**config.mk**
```make
export PLATFORM = asap7
export DESIGN_NAME = byte_ram_ctrl_flat
export DESIGN_NICKNAME = d
export VERILOG_FILES = /design/src/rtl/byte_ram_pkg.sv /design/src/rtl/byte_ram_ctrl_if.sv /design/src/rtl/byte_lane_mux.sv /design/src/rtl/byte_ram_ctrl.sv /design/src/flat_wrapper.sv
export SDC_FILE = /design/constraint.sdc
export NUM_CORES = 1
export LEC_CHECK = 0
export ABC_AREA = 1
export BUFFER_PORTS_ARGS = -buffer_cell BUFx4_ASAP7_75t_R
export CAP_MARGIN = 20
export CORE_MARGIN = 2.5
export CORE_UTILIZATION = 40
export CORNER = TC
export DETAILED_ROUTE_END_ITERATION = 7
export PLACE_DENSITY = 0.67
export SLEW_MARGIN = 10
export SYNTH_ARGS = -nofsm -noshare
export SYNTH_HDL_FRONTEND = slang
export SYNTH_SLANG_ARGS = --single-unit
```
**constraint.sdc**
```tcl
# times in ps, capacitances in fF
create_clock -name clk -period 250 [get_ports clk]
set_input_delay 50 -clock clk [delete_from_list [all_inputs] [get_ports clk]]
set_output_delay 50 -clock clk [all_outputs]
set_load 0.5 [all_outputs]
```
**src/rtl/byte_ram_pkg.sv**
```systemverilog
// Shared types and width helpers for the byte-access SRAM controller.
// The replicate helper returns a maximally wide word; callers size-cast it.
package byte_ram_pkg;

  localparam int MAX_BPW = 16;

  typedef enum logic [2:0] {
    ST_CLEAR,
    ST_IDLE,
    ST_RD_ISSUE,
    ST_RD_WAIT,
    ST_RD_HOLD
  } state_e;

  function automatic int calc_lane_w(input int bpw);
    return $clog2(bpw);
  endfunction

  function automatic int calc_waddr_w(input int depth);
    return $clog2(depth);
  endfunction

  function automatic int calc_addr_w(input int bpw, input int depth);
    return $clog2(depth) + $clog2(bpw);
  endfunction

  function automatic logic [8*MAX_BPW-1:0] replicate_byte(input logic [7:0] b);
    return {MAX_BPW{b}};
  endfunction

endpackage

```
**src/rtl/byte_ram_ctrl_if.sv**
```systemverilog
// Host-side command and response channels of the byte RAM controller.
interface byte_ram_ctrl_if #(
  parameter int ADDR_W = 7,
  parameter int LEN_W  = 4
) ();
  logic              cmd_valid;
  logic              cmd_ready;
  logic              cmd_write;
  logic [ADDR_W-1:0] cmd_addr;
  logic [7:0]        cmd_wdata;
  logic [LEN_W-1:0]  cmd_len;
  logic              rsp_valid;
  logic              rsp_ready;
  logic [7:0]        rsp_data;
  logic              rsp_last;

  modport master (
    output cmd_valid, cmd_write, cmd_addr, cmd_wdata, cmd_len, rsp_ready,
    input  cmd_ready, rsp_valid, rsp_data, rsp_last
  );

  modport slave (
    input  cmd_valid, cmd_write, cmd_addr, cmd_wdata, cmd_len, rsp_ready,
    output cmd_ready, rsp_valid, rsp_data, rsp_last
  );
endinterface

```
**src/rtl/byte_lane_mux.sv**
```systemverilog
// Picks one 8-bit lane out of a RAM word using a registered lane index.
module byte_lane_mux
  import byte_ram_pkg::*;
#(
  parameter  int BYTES_PER_WORD = 4,
  localparam int LANE_W         = calc_lane_w(BYTES_PER_WORD)
) (
  input  logic [8*BYTES_PER_WORD-1:0] word_i,
  input  logic [LANE_W-1:0]           lane_i,
  output logic [7:0]                  byte_o
);

  always_comb begin
    byte_o = '0;
    for (int l = 0; l < BYTES_PER_WORD; l++) begin
      if (lane_i == LANE_W'(l)) byte_o = word_i[8*l +: 8];
    end
  end

endmodule

```
**src/rtl/byte_ram_ctrl.sv**
```systemverilog
// Byte write / burst read controller for a word-wide synchronous SRAM.
// Define CLEAR_ON_RESET_EN to zero the whole array after reset before serving the host.
//
// state       | meaning
// ST_CLEAR    | post-reset zero sweep, one word per cycle
// ST_IDLE     | accepting commands; writes complete here
// ST_RD_ISSUE | RAM read enable on the port for the current word
// ST_RD_WAIT  | RAM data arriving, lane captured into rsp_data
// ST_RD_HOLD  | response held until the host takes it
module byte_ram_ctrl
  import byte_ram_pkg::*;
#(
  parameter  int BYTES_PER_WORD = 4,
  parameter  int DEPTH          = 32,
  parameter  int LEN_W          = 4,
  localparam int LANE_W         = calc_lane_w(BYTES_PER_WORD),
  localparam int WADDR_W        = calc_waddr_w(DEPTH),
  localparam int ADDR_W         = calc_addr_w(BYTES_PER_WORD, DEPTH),
  localparam int DI_W           = 8*BYTES_PER_WORD
) (
  input  logic                      clk,
  input  logic                      rst_n,
  byte_ram_ctrl_if.slave            host,
  output logic                      busy,
  output logic                      ram_en,
  output logic [WADDR_W-1:0]        ram_addr,
  output logic [BYTES_PER_WORD-1:0] ram_we,
  output logic [DI_W-1:0]           ram_di,
  input  logic [DI_W-1:0]           ram_do
);

`ifdef CLEAR_ON_RESET_EN
  localparam state_e RESET_STATE = ST_CLEAR;
  logic [WADDR_W-1:0] clr_q, clr_d;
`else
  localparam state_e RESET_STATE = ST_IDLE;
`endif

  state_e                    state_q, state_d;
  logic [ADDR_W-1:0]         addr_q, addr_d;
  logic [LEN_W-1:0]          cnt_q, cnt_d;
  logic                      cmd_ready_q, cmd_ready_d;
  logic                      busy_q, busy_d;
  logic                      rsp_valid_q, rsp_valid_d;
  logic [7:0]                rsp_data_q, rsp_data_d;
  logic                      rsp_last_q, rsp_last_d;
  logic                      ram_en_q, ram_en_d;
  logic [WADDR_W-1:0]        ram_addr_q, ram_addr_d;
  logic [BYTES_PER_WORD-1:0] ram_we_q, ram_we_d;
  logic [DI_W-1:0]           ram_di_q, ram_di_d;
  logic [7:0]                lane_byte;
  logic                      cmd_fire, rsp_fire;
  logic [ADDR_W-1:0]         addr_inc;

  assign cmd_fire = host.cmd_valid & cmd_ready_q;
  assign rsp_fire = rsp_valid_q & host.rsp_ready;
  assign addr_inc = addr_q + ADDR_W'(1);

  byte_lane_mux #(.BYTES_PER_WORD(BYTES_PER_WORD)) u_lane_mux (
    .word_i (ram_do),
    .lane_i (addr_q[LANE_W-1:0]),
    .byte_o (lane_byte)
  );

  always_ff @(posedge clk or negedge rst_n) begin
    if (!rst_n) state_q <= RESET_STATE;
    else        state_q <= state_d;
  end

  always_comb begin
    state_d = state_q;
    case (state_q)
`ifdef CLEAR_ON_RESET_EN
      ST_CLEAR:    if (clr_q == WADDR_W'(DEPTH-1)) state_d = ST_IDLE;
`else
      ST_CLEAR:    state_d = ST_IDLE;
`endif
      ST_IDLE:     if (cmd_fire && !host.cmd_write) state_d = ST_RD_ISSUE;
      ST_RD_ISSUE: state_d = ST_RD_WAIT;
      ST_RD_WAIT:  state_d = ST_RD_HOLD;
      ST_RD_HOLD:  if (rsp_fire) state_d = rsp_last_q ? ST_IDLE : ST_RD_ISSUE;
      default:     state_d = ST_IDLE;
    endcase
  end

  // RAM port values are computed one cycle ahead so the port itself is a register.
  always_comb begin
    addr_d      = addr_q;
    cnt_d       = cnt_q;
    rsp_valid_d = rsp_valid_q;
    rsp_data_d  = rsp_data_q;
    rsp_last_d  = rsp_last_q;
    ram_en_d    = 1'b0;
    ram_we_d    = '0;
    ram_addr_d  = ram_addr_q;
    ram_di_d    = ram_di_q;
    cmd_ready_d = (state_d == ST_IDLE);
    busy_d      = (state_d != ST_IDLE);
`ifdef CLEAR_ON_RESET_EN
    clr_d       = clr_q;
`endif
    case (state_q)
`ifdef CLEAR_ON_RESET_EN
      ST_CLEAR: begin
        ram_en_d   = 1'b1;
        ram_we_d   = '1;
        ram_addr_d = clr_q;
        ram_di_d   = '0;
        clr_d      = clr_q + WADDR_W'(1);
      end
`endif
      ST_IDLE: begin
        if (cmd_fire) begin
          ram_en_d   = 1'b1;
          ram_addr_d = host.cmd_addr[ADDR_W-1:LANE_W];
          if (host.cmd_write) begin
            ram_we_d = BYTES_PER_WORD'(1) << host.cmd_addr[LANE_W-1:0];
            ram_di_d = DI_W'(replicate_byte(host.cmd_wdata));
          end else begin
            addr_d = host.cmd_addr;
            cnt_d  = host.cmd_len;
          end
        end
      end
      ST_RD_WAIT: begin
        rsp_valid_d = 1'b1;
        rsp_data_d  = lane_byte;
        rsp_last_d  = (cnt_q == '0);
      end
      ST_RD_HOLD: begin
        if (rsp_fire) begin
          rsp_valid_d = 1'b0;
          if (!rsp_last_q) begin
            addr_d     = addr_inc;
            cnt_d      = cnt_q - LEN_W'(1);
            ram_en_d   = 1'b1;
            ram_addr_d = addr_inc[ADDR_W-1:LANE_W];
          end
        end
      end
      default: ;
    endcase
  end

  always_ff @(posedge clk or negedge rst_n) begin
    if (!rst_n) begin
      addr_q      <= '0;
      cnt_q       <= '0;
      cmd_ready_q <= 1'b0;
      busy_q      <= 1'b1;
      rsp_valid_q <= 1'b0;
      rsp_data_q  <= '0;
      rsp_last_q  <= 1'b0;
      ram_en_q    <= 1'b0;
      ram_addr_q  <= '0;
      ram_we_q    <= '0;
      ram_di_q    <= '0;
    end else begin
      addr_q      <= addr_d;
      cnt_q       <= cnt_d;
      cmd_ready_q <= cmd_ready_d;
      busy_q      <= busy_d;
      rsp_valid_q <= rsp_valid_d;
      rsp_data_q  <= rsp_data_d;
      rsp_last_q  <= rsp_last_d;
      ram_en_q    <= ram_en_d;
      ram_addr_q  <= ram_addr_d;
      ram_we_q    <= ram_we_d;
      ram_di_q    <= ram_di_d;
    end
  end

`ifdef CLEAR_ON_RESET_EN
  always_ff @(posedge clk or negedge rst_n) begin
    if (!rst_n) clr_q <= '0;
    else        clr_q <= clr_d;
  end
`endif

  assign host.cmd_ready = cmd_ready_q;
  assign host.rsp_valid = rsp_valid_q;
  assign host.rsp_data  = rsp_data_q;
  assign host.rsp_last  = rsp_last_q;
  assign busy           = busy_q;
  assign ram_en         = ram_en_q;
  assign ram_addr       = ram_addr_q;
  assign ram_we         = ram_we_q;
  assign ram_di         = ram_di_q;

endmodule

```
**src/flat_wrapper.sv**
```systemverilog
// flat-port wrapper written by rule: the top's interface ports become plain ports
module byte_ram_ctrl_flat import byte_ram_pkg::*;
#(
  parameter  int BYTES_PER_WORD = 4,
  parameter  int DEPTH          = 32,
  parameter  int LEN_W          = 4,
  localparam int LANE_W         = calc_lane_w(BYTES_PER_WORD),
  localparam int WADDR_W        = calc_waddr_w(DEPTH),
  localparam int ADDR_W         = calc_addr_w(BYTES_PER_WORD, DEPTH),
  localparam int DI_W           = 8*BYTES_PER_WORD
)
  (clk, rst_n, busy, ram_en, ram_addr, ram_we, ram_di, ram_do, host_cmd_valid, host_cmd_write, host_cmd_addr, host_cmd_wdata, host_cmd_len, host_rsp_ready, host_cmd_ready, host_rsp_valid, host_rsp_data, host_rsp_last);
  byte_ram_ctrl_if #(.ADDR_W((7)), .LEN_W(LEN_W)) host_i ();
  input  logic clk;
  input  logic rst_n;
  output logic busy;
  output logic ram_en;
  output logic [WADDR_W-1:0] ram_addr;
  output logic [BYTES_PER_WORD-1:0] ram_we;
  output logic [DI_W-1:0] ram_di;
  input  logic [DI_W-1:0] ram_do;
  input wire logic [$bits(host_i.cmd_valid)-1:0] host_cmd_valid;
  input wire logic [$bits(host_i.cmd_write)-1:0] host_cmd_write;
  input wire logic [$bits(host_i.cmd_addr)-1:0] host_cmd_addr;
  input wire logic [$bits(host_i.cmd_wdata)-1:0] host_cmd_wdata;
  input wire logic [$bits(host_i.cmd_len)-1:0] host_cmd_len;
  input wire logic [$bits(host_i.rsp_ready)-1:0] host_rsp_ready;
  output wire logic [$bits(host_i.cmd_ready)-1:0] host_cmd_ready;
  output wire logic [$bits(host_i.rsp_valid)-1:0] host_rsp_valid;
  output wire logic [$bits(host_i.rsp_data)-1:0] host_rsp_data;
  output wire logic [$bits(host_i.rsp_last)-1:0] host_rsp_last;
  assign host_i.cmd_valid = host_cmd_valid;
  assign host_i.cmd_write = host_cmd_write;
  assign host_i.cmd_addr = host_cmd_addr;
  assign host_i.cmd_wdata = host_cmd_wdata;
  assign host_i.cmd_len = host_cmd_len;
  assign host_i.rsp_ready = host_rsp_ready;
  assign host_cmd_ready = host_i.cmd_ready;
  assign host_rsp_valid = host_i.rsp_valid;
  assign host_rsp_data = host_i.rsp_data;
  assign host_rsp_last = host_i.rsp_last;
  byte_ram_ctrl #(.BYTES_PER_WORD(BYTES_PER_WORD), .DEPTH(DEPTH), .LEN_W(LEN_W)) u_core (.clk(clk), .rst_n(rst_n), .host(host_i), .busy(busy), .ram_en(ram_en), .ram_addr(ram_addr), .ram_we(ram_we), .ram_di(ram_di), .ram_do(ram_do));
endmodule
```
---- Yosys cells after proc, flatten, opt, wreduce, memory -nomap -nowiden ----
Cells that the tools add are included.
cells by class
  add/sub/neg operators ................... 2
  equal/unequal tests ..................... 13
  shift-type cells ........................ 1
  mux-type cells .......................... 31
  bitwise operators ....................... 2
  reductions and logical operators ........ 10
operators with widths
  cell                 count
  $mux 8               4
  $mux 4               7
  $mux 7               4
  $mux 5               3
  $pmux 7 s2           1
  $pmux 3 s4           1
  $pmux 5 s2           1
  $pmux 4 s2           1
  $add 7x1->7 const B  1
  $eq 3x1->1 const B   2
  $eq 3x2->1 const B   2
  $mux 3               2
  $reduce_and 5->1     1
  $eq 2x2->1 const B   2
  $logic_not 4->1      1
  $mux 1               4
  $ne 2x1->1 const B   2
  $ne 2x2->1 const B   2
  $pmux 1 s2           2
  $reduce_and 4->1     1
  $reduce_bool 2->1    2
  $shl 1x2->4 const A  1
  $sub 4x1->4 const B  1
  $eq 3x3->1 const B   1
  other kinds (9)      10
word-level totals
  register bits ........................... 68
  bits of input ports ..................... 56
  word-level logic and storage cells ...... 71

---- Longest topological paths before layout ----
Gate-level depths: netlist of run 1.
  depth after elaboration ................. 5
  mapped depth ............................ 9
  gate-level depth less buffers ........... 7

---- By module ----
From an unflattened synthesis of run 1, not the netlist that was laid out.
second synthesis, totals
  cell total of the unflattened synthesis .. 346
  area, all modules ....................... 43.886 um^2
modules (own cells, without submodules)
  module         instances  cells an instance  area each (um^2)
  byte_ram_ctrl  1          259                35.473
  byte_lane_mux  1          87                 8.413

---- Worst setup path before layout of run 1 ----
OpenSTA, ideal clock, no wires.
  path type ............................... reg2reg
  from .................................... register u_core.state_q[2]
  to ...................................... register u_core.cnt_q[3]
  arrival ................................. 236.7 ps
  path slack .............................. -5.5 ps
  cell stages (with the launch flop) ...... 10
  path buffers ............................ 2
  clock period less this slack ............ 255.5 ps
  cell sequence ........................... DFFASRHQNx1 -> INVx2 -> AND3x1 -> BUFx6f -> NAND2x2 -> NOR2x2 -> NOR2x2 -> BUFx4f -> NAND2x1 -> OA21x2
between the ends
  cells in the longest elaborated chain, start to end .. 3
ends and longest elaborated chain
  item                                                       RTL line              source
  start: declaration                                         byte_ram_ctrl.sv:39   state_e state_q, state_d;
  start signal: assignment                                   byte_ram_ctrl.sv:67   else state_q <= state_d;
  $eq 3x1->1 or $eq 3x3->1 (tied branches)                   byte_ram_ctrl.sv:102  case (state_q)
  $ne 2x2->1 (no source line), or another cell as far along  n/a
  $reduce_and 5->1 (no source line)                          n/a
  end signal: assignment                                     byte_ram_ctrl.sv:160  cnt_q <= cnt_d;
  end: declaration                                           byte_ram_ctrl.sv:41   logic [LEN_W-1:0] cnt_q, cnt_d;
Parallel ways exist; a longest one is shown, timed or not.
A chain may end at the register's enable or synchronous reset.

---- Worst setup path in the final report of run 1 ----
  from .................................... register u_core.state_q[0]
  to ...................................... register u_core.ram_addr_q[2], in the netlist u_core.ram_addr[2]
between the ends
  cells in the longest elaborated chain, start to end .. 3
ends and longest elaborated chain
  item                                                       RTL line              source
  $eq 3x3->1 or $eq 3x1->1 (tied branches)                   byte_ram_ctrl.sv:102
  $ne 2x2->1 (no source line), or another cell as far along  n/a
  $reduce_and 4->1 (no source line)                          n/a
  end signal: assignment                                     byte_ram_ctrl.sv:167  ram_addr_q <= ram_addr_d;
  end: declaration                                           byte_ram_ctrl.sv:48   logic [WADDR_W-1:0] ram_addr_q, ram_addr_d;
Parallel ways exist; a longest one is shown, timed or not.

==> out/metrics.cfg, run 1 <==
[detailed_routing]
drc = 0
route.antenna.remaining_nets = 0
drt-wirelength-per-cell_um = 1.86
vias_per_cell = 5.65
vias = 2841
drt_iter0_drc = 104
routed-wl-m3_um = 387
wl_m2_um = 308
dr_wl_m4_um = 106
dr.pass1.iters = 4
wl_um = 934

[clock_network]
numCtsBuffers = 5
ctsRootBufferMaster = BUFx2
clkLatencyLatePin_ps = 54
cts_tree = done
clock_sinks = 44
clk_pin_slew_ps = 37
htree_levels = 2
cts.path.max_buffers = 2

[outcome]
status = complete, no violations

[worst_setup_path]
startpoint = u_core.state_q[0]
cpMaxStageDelayCell = DFFASRHQNx1
worstPathBufferInverterCount = 2
path_class = reg -> reg
cp-start-kind = flip-flop
worstPathArrival_ps = 281
crit_path_end_kind = flip-flop
critical_path.max_fanout = 4
rr_startpoint = u_core.state_q[0]
required_ps = 287
slowest_delay_ps = 77
cp_top_family = simple AND/OR/NAND/NOR gates
crit_chain = AND3x4 -> NAND2x2 -> NOR2x2 -> BUFx6f -> NOR2x2 -> BUFx6f -> NAND2x1 -> OAI21x1

[sta]
worst_slew_pin_slew_ps = 82.8
hold_viol = 0
rsz0062_at_grt = true
setup_viol = 0
slew_headroom_pct = 74.1
final.setup.tns_ps = 0
final_max_slew_viol_count = 0
final.min_clock_period_ps = 244
hold_ws_ps = 13.2
period_share_pct = 97.6
clock_skew_ps = 5.01
clock.fmax_ghz = 4.10
fin_ws_ps = 6.00

[logic_synthesis]
synth_cells = 283
yosysMostFrequentCell = INVx1
synthesis.area_sq_um = 37.6
synth_ff_type = DFFASRHQNx1
ys_types = 27
yosysTopAreaCellShare_pct = 44.4
ys_warn_count = 1
syn_area_per_cell_sq_um = 0.133
synthArstFlopShare_pct = 100
synth_top_cell_by_area = DFFASRHQNx1
ys_top_cells_by_count = INVx1, DFFASRHQNx1, AO21x1
seq_area_frac_synth_pct = 44.4
ys_seq_elements = 44
synth_area_leaders = DFFASRHQNx1, AO21x1, NAND2x1

[placement]
placed_cells = 493
placed_cell_area_sq_um = 52.1
gp_congestion = 0.535
place_ws_ps = 0.286
hpwl_um = 820
port-buffer-count = 109

[grt]
grt_max_degree = 32
grtUsageTotal_pct = 5.27
grt_pass1_vias = 2768
overflow = 0
grt_first_pass_wirelength_um = 1440

[worst_hold_path]
hold_path.class = in -> reg
hold_start = host_cmd_addr[1]

[floorplanning]
fp.dieW_um = 14.7
die-area_sq_um = 216
rows = 35
initial_core_util_pct = 41.3
core_sq_um = 90.8
io_pins = 110
die_h_um = 14.7

[layout]
drive_above_1_share_pct = 40.0
diodes = 0
fin_util_pct = 58.6
final_area_sq_um = 53.2
area_growth_pct = 41.7
stdcell_count = 503
nets = 488

[power]
p_leak_nw = 41.3
ir_worst_vdd_mv = 5.60
p_total_mw = 1.20
powerDensity_mw_per_mm2 = 22500

[run]
drv_cap = 0

[cells in the final DEF, fill, tap and decap left out, types with 6 or more instances in the layout]
master         n
AND3x1        14
AO21x1        31
AOI21x1       11
AOI22x1        8
BUFx2          8
BUFx3         14
BUFx4        109
DFFASRHQNx1   44
INVx1         46
NAND2x1       23
NOR2x1        15
NOR2x2         6
OA21x2        10
OAI21x1       17
TIEHIx1       44
[metal layers]
layer / up-vias / GRT usage [%] / part of all wire (%)
M1: 1135 / - / -
M2: 1474 / 9.66 / 33
M3: 155 / 9.06 / 41
M4: 77 / 3.23 / 11
M5: 0 / 4.44 / 14
M6: 0 / 0 / 0
M7: - / 0 / 0
[cell type report]
| cell class | instances | area [sq um] |
|---|---|---|
| clock buffer | 8 | 0.685 |
| fill | 511 | 37.6 |
| inverter | 51 | 2.30 |
| multi-input combinational | 156 | 16.3 |
| sequential | 44 | 16.7 |
| tap | 70 | 2.04 |
| tie | 44 | 1.92 |
| timing repair buffer | 130 | 13.3 |
[sequential cells by signal, indices dropped and copies added (netlist names)]
name / cells
u_core.host.rsp_valid: 1
u_core.host.rsp_data: 8
u_core.addr_q: 7
u_core.cnt_q: 4
u_core.ram_we: 4
u_core.host.cmd_ready: 1
u_core.busy: 1
u_core.ram_di: 8
u_core.ram_en: 1
u_core.state_q: 3
u_core.ram_addr: 5
u_core.host.rsp_last: 1
[cell families after synthesis]
group / count (synthesis) / share of synthesized area [%]
flops: 44 / 44.4
buf+inv: 82 / 12.7
other cells: 1 / 0.116
xor+xnor: 3 / 1.28
simple gates: 71 / 17.9
compound gates: 82 / 23.6
[path summary, 6_finish.rpt]
path                                       to  slack, ps  depth (start not counted)
setup / recovery           u_core.ram_addr[2]          6                          8
hold / removal               u_core.ram_we[3]         13                          2
setup reg to reg           u_core.ram_addr[2]          6                          8
hold reg to reg             u_core.state_q[0]         52                          1
max in group asynchronous  u_core.ram_addr[4]        166                          3
min in group asynchronous     u_core.cnt_q[2]         14                          2
[power by group]
part / internal, mW / switching (mW) / total (mW)
sequential: 0.324 / 0.0538 / 0.378
combinational: 0.389 / 0.327 / 0.716
clock: 0.0416 / 0.0625 / 0.104
[timing repair]
| item | 4_1_cts | 5_1_grt |
|---|---|---|
| hold buffers | 0 | 1 |
| endpoints found under the setup margin | 6 | 11 |
| hold endpoints to repair | 0 | 5 |
| pin swaps | 0 | 1 |
| resized for setup | 1 | 4 |
| setup buffers | 0 | 1 |
Power figures use the tool's default switching activity.
==> inputs of run 2 (changes only) <==
--- a/config.mk
+++ b/config.mk
@@ -8,11 +8,13 @@
 export ABC_AREA = 1
 export BUFFER_PORTS_ARGS = -buffer_cell BUFx4_ASAP7_75t_R
 export CAP_MARGIN = 20
+export CELL_PAD_IN_SITES_DETAIL_PLACEMENT = 1
+export CELL_PAD_IN_SITES_GLOBAL_PLACEMENT = 2
 export CORE_MARGIN = 2.5
-export CORE_UTILIZATION = 40
+export CORE_UTILIZATION = 28
 export CORNER = TC
 export DETAILED_ROUTE_END_ITERATION = 7
-export PLACE_DENSITY = 0.67
+export PLACE_DENSITY = 0.75
 export SLEW_MARGIN = 10
 export SYNTH_ARGS = -nofsm -noshare
 export SYNTH_HDL_FRONTEND = slang
==> constraint.sdc (replaced) <==
# times in ps, capacitances in fF
create_clock -name clk -period 250 [get_ports clk]
set_input_delay 50 -clock clk [delete_from_list [all_inputs] [get_ports clk]]
set_output_delay 50 -clock clk [all_outputs]
set_load 1 [all_outputs]
==> run 2 against run 1 <==
Effect of this change: global-route usage decreased by 0.70 points; design area grew 0.33%; total power increased by 3.7%; core utilization down 18 points; first-iteration DRC count is 44% lower; register-to-register slack worse by 2 ps; critical path depth is 1 lower; largest cell class unchanged; via count increased by 1.2%; routed wire length rose by 12%; die area grew 27%.
==> out/metrics.cfg, run 2 (same netlist as run 1, synthesis figures left out) <==
[outcome]
status = complete, no violations

[worst_setup_path]
cp-start-kind = flip-flop
slowest_delay_ps = 68
path_class = reg -> reg
cpMaxStageDelayCell = DFFASRHQNx1
crit_path_end_kind = flip-flop
worstPathArrival_ps = 290
required_ps = 294
crit_chain = INVx2 -> AND3x2 -> BUFx3 -> NOR2x1 -> AO21x1 -> NOR2x1 -> AO21x1
rrSetupSlack_ps = 4
worstPathBufferInverterCount = 2
critical_path.max_fanout = 12
cp_top_family = flip-flops

[detailed_routing]
wl_um = 1040
route.antenna.remaining_nets = 0
drc = 0
drt_iter0_drc = 58
vias = 2875
drt-wirelength-per-cell_um = 2.02
vias_per_cell = 5.57
dr.pass1.iters = 2

[grt]
grt_first_pass_wirelength_um = 1600
grt_pass1_vias = 2939
overflow = 0
grt_max_degree = 45
grtUsageTotal_pct = 4.57

[sta]
clock.fmax_ghz = 4.06
setup_viol = 0
hold_viol = 0
rsz0062_at_grt = true
period_share_pct = 98.5
worst_slew_pin_slew_ps = 121
hold_ws_ps = 3.43
clock_skew_ps = 4.68
final.min_clock_period_ps = 246
final_max_slew_viol_count = 0
slew_headroom_pct = 62.1

[run]
drv_cap = 0

[floorplanning]
io_pins = 110
rows = 42
die_h_um = 16.6
core_sq_um = 130
die-area_sq_um = 275
initial_core_util_pct = 28.8
fp.dieW_um = 16.6

[clock_network]
numCtsBuffers = 5
htree_levels = 2
ctsHoldBuffers = 0
ctsRootBufferMaster = BUFx4
cts_tree = done
cts.path.max_buffers = 2
clk_pin_slew_ps = 27
clkLatencyLatePin_ps = 58
clock_sinks = 44

[layout]
fin_util_pct = 40.9
nets = 487
area_growth_pct = 42.2
final_cell_mix = BUFx4, INVx1, DFFASRHQNx1, TIEHIx1, AO21x1
multi_input_area_sq_um = 16.2
drive_above_1_share_pct = 39.4
seq_area_sq_um = 16.7
diodes = 0
fill_cells = 841
final_common_cell = BUFx4
stdcell_count = 516

[power]
powerDensity_mw_per_mm2 = 23300
ir_worst_vdd_mv = 5.31
p_total_mw = 1.24
p_leak_nw = 40.9

[placement]
placed_cells = 506
gp_congestion = 0.530
port-buffer-count = 109
hpwl_um = 885

[worst_hold_path]
hold_path.class = in -> async

run 2: cell count changes in the layout (fill, tap and decap cells not counted), moves of 2 or more:
| cell | before | now |
|---|---|---|
| NOR2x1 | 15 | 17 |
| AND3x2 | 0 | 2 |
| BUFx4 | 109 | 114 |
| BUFx2 | 8 | 0 |
| BUFx3 | 14 | 17 |
| BUFx6f | 5 | 2 |
run 2: final timing paths:
kind	start	depth (start not counted)	end
setup / recovery	u_core.state_q[2]	7	u_core.ram_addr[0]
hold / removal	rst_n	1	u_core.host.rsp_data[2]
setup reg to reg	u_core.state_q[2]	7	u_core.ram_addr[0]
hold reg to reg	u_core.host.rsp_last	1	u_core.state_q[0]
max in group asynchronous	rst_n	1	u_core.state_q[0]
min in group clk	host_cmd_addr[1]	2	u_core.ram_we[3]
run 2: final cells by class:
class,instances,area share [%]
inverter,51,4.31
clock inverter,1,0.137
tap,84,4.59
clock buffer,7,1.61
multi-input combinational,157,30.3
tie,44,3.60
timing repair buffer,128,24.2
sequential,44,31.2
run 2: metrics by stage:
stage / TNS (ps) / worst slack, ps / cell area [sq um]
6_report: 0 / 3.69 / 53.4
5_1_grt: -49.9 / -6.34 / 53.4
4_1_cts: 0 / 0.296 / 53.3
3_5_place_dp: -8.70 / -3.31 / 52.3
3_3_place_gp: -0.168 / -0.168 / 52.3
2_1_floorplan: -2.26 / -0.890 / 39.5
run 2: worst reg2reg max path: cells and delay by family, from the launching register on:
family,cells,stage delay [ps]
simple gates,3,69
flops,1,68
compound gates,2,45
buf+inv,2,51
run 2: per-layer routing:
metal  global-route usage [%]  wire [um]  up-vias  share of wire [%]
M1                          -          -     1134                  -
M5                       3.08        119        0                 11
M7                          0          0        -                  0
M6                          0          0        0                  0
M4                       2.11         80       78                7.7
M3                       8.75        469      155                 45
M2                       8.56        373     1508                 36
run 2: what timing repair did:
action | CTS | global route
endpoints found under the setup margin | 5 | 8
setup buffers | 1 | 0
resized for setup | 1 | 1
gates cloned | 0 | 1
run 2: report_power, final:
group	internal, mW	switching (mW)
Sequential	0.325	0.0516
Combinational	0.383	0.352
Clock	0.0646	0.0662
Total	0.773	0.470
==> inputs of run 3 (changes only) <==
--- a/config.mk
+++ b/config.mk
@@ -5,7 +5,6 @@
 export SDC_FILE = /design/constraint.sdc
 export NUM_CORES = 1
 export LEC_CHECK = 0
-export ABC_AREA = 1
 export BUFFER_PORTS_ARGS = -buffer_cell BUFx4_ASAP7_75t_R
 export CAP_MARGIN = 20
 export CELL_PAD_IN_SITES_DETAIL_PLACEMENT = 1
==> run 3 against run 2 <==
Effect of this change: highest routed layer unchanged; the flow now finishes with violations (setup timing); largest power group unchanged; critical path type unchanged; combinational power up 4.6%; clock-buffer cell count up 1; synthesized cell count unchanged; first-iteration DRC count up 84%; critical path depth unchanged.
==> out/metrics.cfg, run 3 <==
[logic_synthesis]
syn_area_per_cell_sq_um = 0.131
yosysTopAreaCellShare_pct = 45.0
ys_warn_count = 1
synthArstFlopShare_pct = 100
synth_ff_type = DFFASRHQNx1
seq_area_frac_synth_pct = 45.0
yosysMostFrequentCell = DFFASRHQNx1
ys_types = 29
ys_top_cells_by_count = DFFASRHQNx1, INVx1, AO21x1
synth_cells = 283
synthesis.area_sq_um = 37.1
synth_area_leaders = DFFASRHQNx1, AO21x1, BUFx2
synth_top_cell_by_area = DFFASRHQNx1
ys_seq_elements = 44

[outcome]
violations = setup timing
status = complete, but fails checks

[grt]
grt_first_pass_wirelength_um = 1710
grt_max_degree = 32
overflow = 0
grt_pass1_vias = 3032
grtUsageTotal_pct = 5.12

[sta]
clock.fmax_ghz = 3.90
period_share_pct = 103
final.min_clock_period_ps = 257
worst_slew_pin_slew_ps = 103
slew_headroom_pct = 67.8
hold_ws_ps = 13.2
setup_viol = 3
final.setup.tns_ps = -7.68
clock_skew_ps = 3.36
rsz0062_at_grt = true
fin_ws_ps = -6.66
final_max_slew_viol_count = 0
hold_viol = 0

[floorplanning]
initial_core_util_pct = 29.3
io_pins = 110
rows = 41
fp.dieW_um = 16.5
core_sq_um = 127
die-area_sq_um = 273
die_h_um = 16.5

[placement]
port-buffer-count = 109
gp_congestion = 0.539
hpwl_um = 958
placed_cells = 506

[detailed_routing]
dr_wl_m4_um = 157
wl_m2_um = 457
route.antenna.remaining_nets = 0
dr.pass1.iters = 2
wl_um = 1180
drc = 0
vias = 3125
drt-wirelength-per-cell_um = 2.22
vias_per_cell = 5.89
routed-wl-m3_um = 467
drt_iter0_drc = 107

[worst_hold_path]
hold_path.class = in -> async

[layout]
area_growth_pct = 48.6
final_common_cell = BUFx4
stdcell_count = 531
nets = 504
final_cell_mix = BUFx4, DFFASRHQNx1, TIEHIx1
drive_above_1_share_pct = 46.3
diodes = 0

[clock_network]
clk_pin_slew_ps = 25
cts.path.max_buffers = 2
cts_tree = done
numCtsBuffers = 5
clkLatencyLatePin_ps = 58
clock_sinks = 44
htree_levels = 2
ctsRootBufferMaster = BUFx4

[worst_setup_path]
worstPathArrival_ps = 298
critical_path.max_fanout = 7
rr_startpoint = u_core.state_q[0]
crit_path_end_kind = flip-flop
startpoint = u_core.state_q[0]
required_ps = 291
cp-start-kind = flip-flop
reg2reg_to = u_core.cnt_q[2]
path_class = reg -> reg
rrSetupSlack_ps = -7
reg2reg_depth = 7

[power]
ir_worst_vdd_mv = 4.37
p_leak_nw = 46.2
powerDensity_mw_per_mm2 = 23600

[run]
drv_cap = 0

[run 3: power by group]
part | switching [mW] | total (mW) | internal, mW
Sequential | 0.0572 | 0.383 | 0.326
Clock | 0.0684 | 0.151 | 0.0830
Combinational | 0.324 | 0.769 | 0.445
Total | 0.450 | 1.30 | 0.854
[run 3: logic make-up after synthesis]
group / synth area share (%)
other cells: 0.118
xor+xnor: 0.864
compound gates: 23.2
buf+inv: 12.7
simple gates: 18.2
flops: 45.0
[run 3: layout make-up]
type,count,area (sq um)
multi-input cells,158,15.9
well taps,82,2.39
fillers,855,71.6
repair buffers,150,15.1
inverters,45,2.08
flip-flops and latches,44,16.7
tie cells,44,1.92
clock buffers,8,1.09
[run 3: how the worst max path moves through the flow]
stage / slack (ps) / endpoint
CTS: -4 / u_core.cnt_q[2]
global route: -12 / u_core.cnt_q[2]
global placement: -6 / u_core.ram_addr[1]
detailed placement: -10 / u_core.cnt_q[2]
floorplan: -6 / u_core.ram_addr[2]
finish: -7 / u_core.cnt_q[2]
[run 3: what timing repair did]
item / 4_1_cts / 5_1_grt
setup endpoints to repair: 15 / 22
resized for setup: 6 / 2
setup buffers: 6 / 10
hold buffers: 0 / 1
hold endpoints to repair: 0 / 4
pin swaps: 2 / 2
[run 3: worst max-delay path, cell delays in order, from the launching register on]
cell         delay (ps)
DFFASRHQNx1          71
INVx2                14
BUFx3                21
OR3x2                47
BUFx6f               28
AO21x1               25
AOI21x1              13
AO21x1               18
[run 3: stage by stage]
stage | area [sq um] | setup WS, ps | utilization, % | power, mW
final | 55.2 | -6.66 | 43.5 | 1.30
after global routing | 55.2 | -12.0 | 43.5 | 1.37
after CTS | 54.1 | -3.68 | 42.7 | 1.31
after detailed placement | 52.2 | -9.55 | 41.2 | 1.14
after global placement | 52.2 | -6.13 | 41.2 | 1.13
after floorplan | 39.1 | -6.47 | - | 0.865
[run 3: routing by layer]
| layer | global-route usage (%) | vias to the layer above | share of wire, % |
|---|---|---|---|
| M7 | 0 | - | 0 |
| M4 | 3.34 | 50 | 13 |
| M1 | - | 1205 | - |
| M2 | 10.7 | 1710 | 39 |
| M6 | 0 | 0 | 0 |
| M3 | 8.72 | 160 | 40 |
| M5 | 2.64 | 0 | 8.1 |
